$ cat src/rtl/jtpopeye_vtimer_pkg.sv
// Shared geometry defaults and flag types for the Popeye video timer.
// The DMA and object blocks import these so there is one 384x264 definition.
package jtpopeye_vtimer_pkg;

    localparam int DEF_HW       = 9;
    localparam int DEF_VW       = 9;
    localparam int DEF_HTOTAL   = 384;
    localparam int DEF_HB_START = 256;
    localparam int DEF_HB_END   = 0;
    localparam int DEF_HS_START = 288;
    localparam int DEF_HS_END   = 320;
    localparam int DEF_VTOTAL   = 264;
    localparam int DEF_VB_START = 240;
    localparam int DEF_VB_END   = 16;
    localparam int DEF_VS_START = 248;
    localparam int DEF_VS_END   = 251;

    typedef struct packed {
        logic hb;
        logic hs;
        logic vb;
        logic vs;
    } vt_flags_t;

    // Window decode on plain integers, used to derive the reset-time flag values
    function automatic logic win_f(input int c, input int s, input int e);
        logic active;
        if (s < e) begin
            active = (c >= s) && (c < e);
        end else if (s > e) begin
            active = (c >= s) || (c < e);
        end else begin
            active = 1'b0;
        end
        return active;
    endfunction

endpackage

$ cat src/rtl/jtpopeye_vtimer_win.sv
// Counter window decoder: active for S<=c<E, or wrapping through zero when S>E.
module jtpopeye_vtimer_win #(
    parameter int W = 9
) (
    input  logic [W-1:0] c,
    input  logic [W-1:0] S,
    input  logic [W-1:0] E,
    output logic         active
);

    // Equal start and end describes an empty window
    always_comb begin
        if (S < E) begin
            active = (c >= S) && (c < E);
        end else if (S > E) begin
            active = (c >= S) || (c < E);
        end else begin
            active = 1'b0;
        end
    end

endmodule

$ cat src/rtl/jtpopeye_vtimer.sv
// Parametrised H/V timing generator with blanking, syncs, interlace field and
// a flip that only changes at frame start.
module jtpopeye_vtimer
    import jtpopeye_vtimer_pkg::*;
#(
    parameter int HW        = DEF_HW,
    parameter int VW        = DEF_VW,
    parameter int HTOTAL    = DEF_HTOTAL,
    parameter int HB_START  = DEF_HB_START,
    parameter int HB_END    = DEF_HB_END,
    parameter int HS_START  = DEF_HS_START,
    parameter int HS_END    = DEF_HS_END,
    parameter int VTOTAL    = DEF_VTOTAL,
    parameter int VB_START  = DEF_VB_START,
    parameter int VB_END    = DEF_VB_END,
    parameter int VS_START  = DEF_VS_START,
    parameter int VS_END    = DEF_VS_END,
    parameter int INTERLACE = 0
) (
    input  logic          clk,
    input  logic          rst,
    input  logic          pxl_cen,
    input  logic          flip_req,
    output logic [HW-1:0] H,
    output logic [VW-1:0] V,
    output logic [HW-1:0] Hf,
    output logic [VW-1:0] Vf,
    output logic          flip,
    output logic          HB,
    output logic          VB,
    output logic          LHBL,
    output logic          LVBL,
    output logic          HS,
    output logic          VS,
    output logic          hinit,
    output logic          vinit,
    output logic          field
);

    localparam logic [HW-1:0] H_LAST = HW'(HTOTAL - 1);
    localparam logic [HW-1:0] H_HALF = HW'(HTOTAL / 2);
    localparam logic [VW-1:0] V_LAST = VW'(VTOTAL - 1);

    // Flags presented together with H=0, V=0 while reset is held
    localparam vt_flags_t RST_FLAGS = {
        win_f(0, HB_START, HB_END),
        win_f(0, HS_START, HS_END),
        win_f(0, VB_START, VB_END),
        win_f(0, VS_START, VS_END)
    };

    if ((HTOTAL > (2 ** HW)) || (VTOTAL > (2 ** VW))) begin : g_bad_total
        $error("jtpopeye_vtimer: HTOTAL/VTOTAL exceed counter width");
    end
    if ((HB_START >= HTOTAL) || (HB_END >= HTOTAL) || (HS_START >= HTOTAL) ||
        (HS_END >= HTOTAL) || (VB_START >= VTOTAL) || (VB_END >= VTOTAL) ||
        (VS_START >= VTOTAL) || (VS_END >= VTOTAL)) begin : g_bad_window
        $error("jtpopeye_vtimer: window edge outside its counter range");
    end

    logic [HW-1:0] h_r;
    logic [VW-1:0] v_r;
    logic          field_r;
    logic          flip_r;
    logic          hinit_r;
    logic          vinit_r;
    vt_flags_t     flags_r;

    logic [HW-1:0] h_nxt_s;
    logic [VW-1:0] v_nxt_s;
    logic          field_nxt_s;
    logic [VW-1:0] vh_s;
    logic          hb_s;
    logic          hs_s;
    logic          vb_s;
    logic          vs_full_s;
    logic          vs_half_s;
    logic          vs_s;
    logic          frame_start_s;

    // Next counter state, shared by the counter load and the flag decoders
    always_comb begin
        v_nxt_s     = v_r;
        field_nxt_s = field_r;
        if (h_r == H_LAST) begin
            h_nxt_s = '0;
            if (v_r == V_LAST) begin
                v_nxt_s     = '0;
                field_nxt_s = (INTERLACE != 0) ? ~field_r : 1'b0;
            end else begin
                v_nxt_s = v_r + VW'(1);
            end
        end else begin
            h_nxt_s = h_r + HW'(1);
        end
    end

    // Line index that changes at mid-line, so field-1 VS edges land on H=HTOTAL/2
    always_comb begin
        if (h_nxt_s >= H_HALF) begin
            vh_s = v_nxt_s;
        end else if (v_nxt_s == '0) begin
            vh_s = V_LAST;
        end else begin
            vh_s = v_nxt_s - VW'(1);
        end
    end

    jtpopeye_vtimer_win #(.W(HW)) u_hb (
        .c(h_nxt_s), .S(HW'(HB_START)), .E(HW'(HB_END)), .active(hb_s)
    );
    jtpopeye_vtimer_win #(.W(HW)) u_hs (
        .c(h_nxt_s), .S(HW'(HS_START)), .E(HW'(HS_END)), .active(hs_s)
    );
    jtpopeye_vtimer_win #(.W(VW)) u_vb (
        .c(v_nxt_s), .S(VW'(VB_START)), .E(VW'(VB_END)), .active(vb_s)
    );
    jtpopeye_vtimer_win #(.W(VW)) u_vs_full (
        .c(v_nxt_s), .S(VW'(VS_START)), .E(VW'(VS_END)), .active(vs_full_s)
    );
    jtpopeye_vtimer_win #(.W(VW)) u_vs_half (
        .c(vh_s), .S(VW'(VS_START)), .E(VW'(VS_END)), .active(vs_half_s)
    );

    // Field 1 of an interlaced picture uses the half-line shifted sync
    always_comb begin
        if ((INTERLACE != 0) && field_nxt_s) begin
            vs_s = vs_half_s;
        end else begin
            vs_s = vs_full_s;
        end
    end

    assign frame_start_s = (h_nxt_s == '0) && (v_nxt_s == '0);

    // Counters and pre-decoded flags advance together on each pixel enable
    always_ff @(posedge clk or posedge rst) begin
        if (rst) begin
            h_r     <= '0;
            v_r     <= '0;
            field_r <= 1'b0;
            flip_r  <= 1'b0;
            hinit_r <= 1'b1;
            vinit_r <= 1'b1;
            flags_r <= RST_FLAGS;
        end else if (pxl_cen) begin
            h_r     <= h_nxt_s;
            v_r     <= v_nxt_s;
            field_r <= field_nxt_s;
            hinit_r <= (h_nxt_s == '0);
            vinit_r <= frame_start_s;
            flags_r <= {hb_s, hs_s, vb_s, vs_s};
            if (frame_start_s) begin
                flip_r <= flip_req;
            end
        end
    end

    assign H     = h_r;
    assign V     = v_r;
    assign Hf    = h_r ^ {HW{flip_r}};
    assign Vf    = v_r ^ {VW{flip_r}};
    assign flip  = flip_r;
    assign HB    = flags_r.hb;
    assign HS    = flags_r.hs;
    assign VB    = flags_r.vb;
    assign VS    = flags_r.vs;
    assign LHBL  = ~flags_r.hb;
    assign LVBL  = ~flags_r.vb;
    assign hinit = hinit_r;
    assign vinit = vinit_r;
    assign field = field_r;

endmodule

$ cat config.mk
export PLATFORM = asap7
export DESIGN_NAME = jtpopeye_vtimer
export DESIGN_NICKNAME = d
export VERILOG_FILES = /design/src/rtl/jtpopeye_vtimer_pkg.sv /design/src/rtl/jtpopeye_vtimer_win.sv /design/src/rtl/jtpopeye_vtimer.sv
export SDC_FILE = /design/constraint.sdc
export NUM_CORES = 1
export LEC_CHECK = 0
export BUFFER_PORTS_ARGS = -buffer_cell BUFx2_ASAP7_75t_R
export CAP_MARGIN = 20
export CORE_MARGIN = 0.75
export CORE_UTILIZATION = 33
export CORNER = TC
export DETAILED_ROUTE_END_ITERATION = 6
export PLACE_DENSITY_LB_ADDON = 0.08
export SLEW_MARGIN = 15
export SYNTH_ARGS = -nofsm -noshare
export SYNTH_HDL_FRONTEND = slang
export SYNTH_SLANG_ARGS = --single-unit
$ cat constraint.sdc
# times in ps, capacitances in fF
create_clock -name clk -period 420 [get_ports clk]
set_input_delay 63 -clock clk [delete_from_list [all_inputs] [get_ports clk]]
set_output_delay 63 -clock clk [all_outputs]
set_load 1 [all_outputs]
==> flow_metrics.py, run 1 <==
metrics = {
    "status": {
        "status": "completed",
    },
    "route": {
        "post_drt_wl_per_cell_um": 1.53,
        "routed_wl_um": 455,
        "remaining_drc_errors": 0,
        "ant_nets": 0,
        "vias": 1643,
        "drt_iter0_drc": 14,
        "detail_route.vias_per_cell": 5.53,
        "first_pass_iters": 2,
    },
    "yosys": {
        "synth_seq_cells": 24,
        "synth_cell_types": 31,
        "ys_seq_area_frac": 0.382,
        "synth-async-reset-ratio": 1.00,
        "synth_fa_ha_area_frac": 0,
        "synth-xor-area-share": 0.217,
        "synth.avg_cell_area_um2": 0.141,
        "synth_cells": 169,
        "synth_comb_area_leader": "XOR/XNOR gates",
        "synth_ff_type": "DFFASRHQNx1",
        "syn-cell-area_um2": 23.8,
        "synth-compound-area-share": 0.121,
        "ys.warnings.count": 1,
        "synth-simple-area-share": 0.183,
    },
    "critical_path": {
        "worst_ep_arrival_time_ps": 390,
        "crit_path_start": "H[2]",
        "path_class": "reg -> reg",
        "r2r_slack_ps": 63,
        "cp-end-kind": "flip-flop",
        "cp-start-kind": "flip-flop",
        "worst-path-max-fanout": 9,
        "reg2reg_from": "H[2]",
        "rr_endpoint": "V[7]",
        "critical_path_required_ps": 453,
        "rr_worst_depth": 6,
        "endpoint": "V[7]",
    },
    "sta": {
        "slew_violations": 0,
        "worst_pin_slew_ps": 203,
        "final_hold_viol_count": 0,
        "setup_viol": 0,
        "tns_ps": 0,
        "period_share": 0.850,
        "final.setup.worst_slack_ps": 63.0,
        "max_slew_margin": 0.365,
        "skew_ps": 5.74,
        "rsz0062_at_grt": "no",
        "fmax_mhz": 2800,
        "period_needed_ps": 357,
    },
    "floorplanning": {
        "core_um2": 71.0,
        "die_h_um": 9.99,
        "dieArea_um2": 99.8,
        "floorplan.rows": 31,
        "die_w_um": 9.99,
        "start_util": 0.335,
        "pin_count": 50,
    },
    "cts": {
        "cts_sinks": 24,
        "cts_setup_buffers": 0,
        "clkLatencyLatePin_ps": 51,
        "cts_max_level": 1,
        "root_buffer": "BUFx2",
        "path_clk_slew_ps": 44,
        "cts_buffers": 3,
        "cts.path.max_buffers": 2,
        "cts_resized": 0,
        "cts_tree": "done",
        "hold_buffers": 0,
    },
    "global_route": {
        "grt_util_all_layers": 0.0574,
        "grt_pass1_vias": 1560,
        "gr-total-overflow": 0,
        "grt_pass1_wl_um": 719,
        "grt_max_degree": 21,
    },
    "final_layout": {
        "antenna_cells": 0,
        "final_layout_size_suffix_gt1_frac": 0.430,
        "final_common_cell": "BUFx2",
        "final_cell_mix": "51 x BUFx2, 29 x INVx1, 24 x DFFASRHQNx1, 24 x TIEHIx1, 18 x XOR2x2",
        "fillers": 398,
        "area_growth_pct": 25.2,
        "finalNetCount": 240,
        "postLayoutCellArea_um2": 29.8,
    },
    "place": {
        "place_area_um2": 29.4,
        "port-buffer-count": 48,
        "dp_slack_ps": 63.4,
        "dp_hpwl_um": 359,
        "routabilityCongestion": 0.522,
    },
    "flow_run": {
        "maxCapViolCount": 0,
    },
    "power_and_ir_drop": {
        "p_per_area_nw_per_um2": 10500,
        "ir_drop_uv": 1990,
        "power.leakage_uw": 0.0212,
    },
    "worst_hold_path": {
        "min_path_type": "in -> async",
    },
}
sequential cells by signal (all words and copies together), names as in the netlist:
signal / flops
HS: 1
H: 9
V: 9
hinit: 1
VS: 1
flip: 1
VB: 1
vinit: 1
worst max-delay path: stages (launching register included):
cell and delay [ps]:
DFFASRHQNx1 81, OR5x1 55, OR5x1 79, OR2x6 41, OR4x1 43, OR2x2 28, XNOR2x1 12
area by class of cell:
cell class,instances,area [um2],share of cell area
Multi-Input combinational cell,102,12.4,0.415
Sequential cell,24,9.10,0.305
Timing Repair Buffer,51,3.76,0.126
Tap cell,62,1.81,0.0607
Inverter,29,1.27,0.0426
Tie cell,25,1.09,0.0367
Clock buffer,4,0.394,0.0132
worst min-delay path by stage:
stage | endpoint | depth (start not counted) | slack (ps)
after floorplan | vinit | 2 | 70
after global placement | vinit | 2 | 68
after detailed placement | vinit | 2 | 68
after CTS | HS | 2 | 43
after global routing | V[6] | 2 | 43
final | HS | 2 | 39
Yosys cell counts, drive strengths merged (2+ instances only):
cell type,number,area share
NOR2,5,0.018
NAND2,6,0.022
AND2,3,0.011
OR4,3,0.013
OR3,6,0.022
AND3,7,0.026
AO21,5,0.018
AND5,2,0.0098
XOR2,18,0.12
BUF,12,0.040
OR5,4,0.020
AOI21,3,0.015
DFFASRHQN,24,0.38
OAI21,7,0.034
INV,29,0.053
OR2,6,0.026
AND4,2,0.0086
XNOR2,14,0.096
OA21,5,0.021
per-layer routing:
metal | GRT usage | share of wire | wire length, um | vias up
M6 | 0 | 0 | 0 | 0
M3 | 0.113 | 0.48 | 218 | 73
M1 | - | - | - | 641
M7 | 0 | 0 | 0 | -
M4 | 0.0206 | 0.064 | 29 | 27
M5 | 0.0202 | 0.040 | 18 | 0
M2 | 0.126 | 0.41 | 188 | 902
per-stage QoR:
step           instances   util  hold WS [ps]  total power (uW)
3_5_place_dp         293  0.414          68.2               280
6_report             297  0.420          38.6               312
3_3_place_gp         293  0.414          68.0               281
2_1_floorplan        192      -          69.7               226
5_1_grt              297  0.420          43.2               328
4_1_cts              297  0.420          42.9               316
where the power goes:
part	internal, uW	switching (uW)	total, uW	leakage [uW]
Combinational	94.4	64.6	159	0.0164
Clock	15.4	21.1	36.5	0.000443
Sequential	88.2	28.9	117	0.00432
Total	198	115	312	0.0212
kinds of logic (layout without fill, tap and decap cells):
logic type,after synthesis,after routing
AOI/OAI and AO/OA,25,25
and+or+nand+nor,45,45
other,2,25
DFF,24,24
buffers and inverters,41,84
xor gates and xnor gates,32,32
(Power assumes the default switching activity.)
==> run 2, diff against run 1 <==
- clock period: 420 -> 290 ps (I/O delays scaled with it)
==> flow_metrics.py, run 2 (synthesized netlist as in run 1, its figures left out) <==
metrics = {
    "status": {
        "status": "finished with violations",
        "violations": "setup timing",
    },
    "final_layout": {
        "final_layout_size_suffix_gt1_frac": 0.502,
        "antenna_cells": 0,
        "area.sequential_um2": 9.10,
        "finalNetCount": 274,
        "final_cell_mix": "51 x BUFx2, 34 x BUFx3, 29 x INVx1",
        "postLayoutCellArea_um2": 32.8,
        "multi_input_area_um2": 12.4,
        "area_growth_pct": 38.0,
        "final_cells": 331,
        "fillers": 424,
        "final_common_cell": "BUFx2",
    },
    "sta": {
        "final.setup.worst_slack_ps": -22.6,
        "final_hold_viol_count": 0,
        "slew_violations": 0,
        "period_share": 1.08,
        "period_needed_ps": 313,
        "max_slew_margin": 0.585,
        "tns_ps": -111,
        "rsz0062_at_grt": "yes",
        "worst_pin_slew_ps": 133,
        "setup_viol": 8,
        "hold-worst-slack_ps": 13.2,
        "skew_ps": 7.58,
        "fmax_mhz": 3200,
    },
    "route": {
        "post_drt_wl_per_cell_um": 1.47,
        "drt_iter0_drc": 43,
        "vias": 1784,
        "routed_wl_um": 488,
        "first_pass_iters": 3,
        "remaining_drc_errors": 0,
        "detail_route.vias_per_cell": 5.39,
        "ant_nets": 0,
    },
    "power_and_ir_drop": {
        "ir_drop_uv": 2380,
        "p_per_area_nw_per_um2": 15200,
        "power.leakage_uw": 0.0264,
    },
    "global_route": {
        "grt_max_degree": 21,
        "grt_util_all_layers": 0.0632,
        "gr-total-overflow": 0,
        "grt_pass1_vias": 1758,
        "grt_pass1_wl_um": 805,
    },
    "critical_path": {
        "slowest_stage": "DFFASRHQNx1",
        "worst-path-max-fanout": 6,
        "cp-start-kind": "flip-flop",
        "max_stage_delay_ps": 69,
        "cp_common_cell": "OR5x1",
        "critical_path_required_ps": 322,
        "crit_family": "simple AND/OR/NAND/NOR gates",
        "cp_cell_sequence": "OR5x1, OR5x1, BUFx6f, OR2x6, OR4x1, OR2x2, XNOR2x1",
        "worst_ep_arrival_time_ps": 344,
        "cp-end-kind": "flip-flop",
        "path_class": "reg -> reg",
        "path_buf_inv": 1,
    },
    "floorplanning": {
        "dieArea_um2": 99.8,
        "start_util": 0.335,
        "floorplan.rows": 31,
        "die_w_um": 9.99,
        "die_h_um": 9.99,
        "core_um2": 71.0,
        "pin_count": 50,
    },
    "worst_hold_path": {
        "min_path_type": "in -> async",
    },
    "place": {
        "port-buffer-count": 48,
        "dp_slack_ps": -20.1,
        "routabilityCongestion": 0.558,
        "place_area_um2": 31.9,
        "placed_cells": 321,
        "dp_hpwl_um": 393,
    },
    "cts": {
        "cts.path.max_buffers": 2,
        "path_clk_slew_ps": 48,
        "cts_buffers": 3,
        "root_buffer": "BUFx2",
        "cts_sinks": 24,
        "cts_tree": "done",
        "cts_max_level": 1,
        "clkLatencyLatePin_ps": 53,
    },
    "flow_run": {
        "maxCapViolCount": 0,
    },
}
run 2: cell types whose count changed in the layout (fill, tap and decap cells not counted):
cell / change
BUFx3: +31
BUFx6f: +3
BUFx8: -1
INVx3: +1
run 2: stage by stage:
stage / util / total power (uW)
after floorplan: - / 328
after global placement: 0.450 / 448
after detailed placement: 0.450 / 448
after CTS: 0.457 / 496
after global routing: 0.463 / 521
final: 0.463 / 499
run 2: worst paths after layout:
path / from / end / slack (ps) / cells after the start
worst max-delay path: H[4] / V[7] / -23 / 7
worst min-delay path: rst / H[4] / 13 / 2
worst max register to register: H[4] / V[7] / -23 / 7
worst min register to register: vinit / vinit / 67 / 2
max in group asynchronous: rst / V[2] / 197 / 3
min in group clk: pxl_cen / H[0] / 21 / 2
run 2: per-layer routing:
metal / GRT usage / vias to the layer above / wire [um]
M1: - / 707 / -
M2: 0.149 / 959 / 202
M3: 0.120 / 86 / 228
M4: 0.0156 / 32 / 34
M5: 0.0236 / 0 / 23
M6: 0 / 0 / 0
M7: 0 / - / 0
run 2: repair_timing:
action,4_1_cts,5_1_grt
gates resized for setup,1,0
setup endpoints to repair,8,10
setup buffers,2,5
gates cloned,0,0
pin swaps,1,5
hold buffers,0,0
run 2: where the power goes:
part | switching [uW] | internal, uW
Sequential | 16.1 | 127
Clock | 32.0 | 12.3
Combinational | 129 | 182
run 2: cell type report:
type,count,share of cell area
multi-input combinational,102,0.377
sequential,24,0.277
timing repair buffer,85,0.210
tap,62,0.0550
inverter,29,0.0386
tie,25,0.0333
clock buffer,3,0.00666
clock inverter,1,0.00222
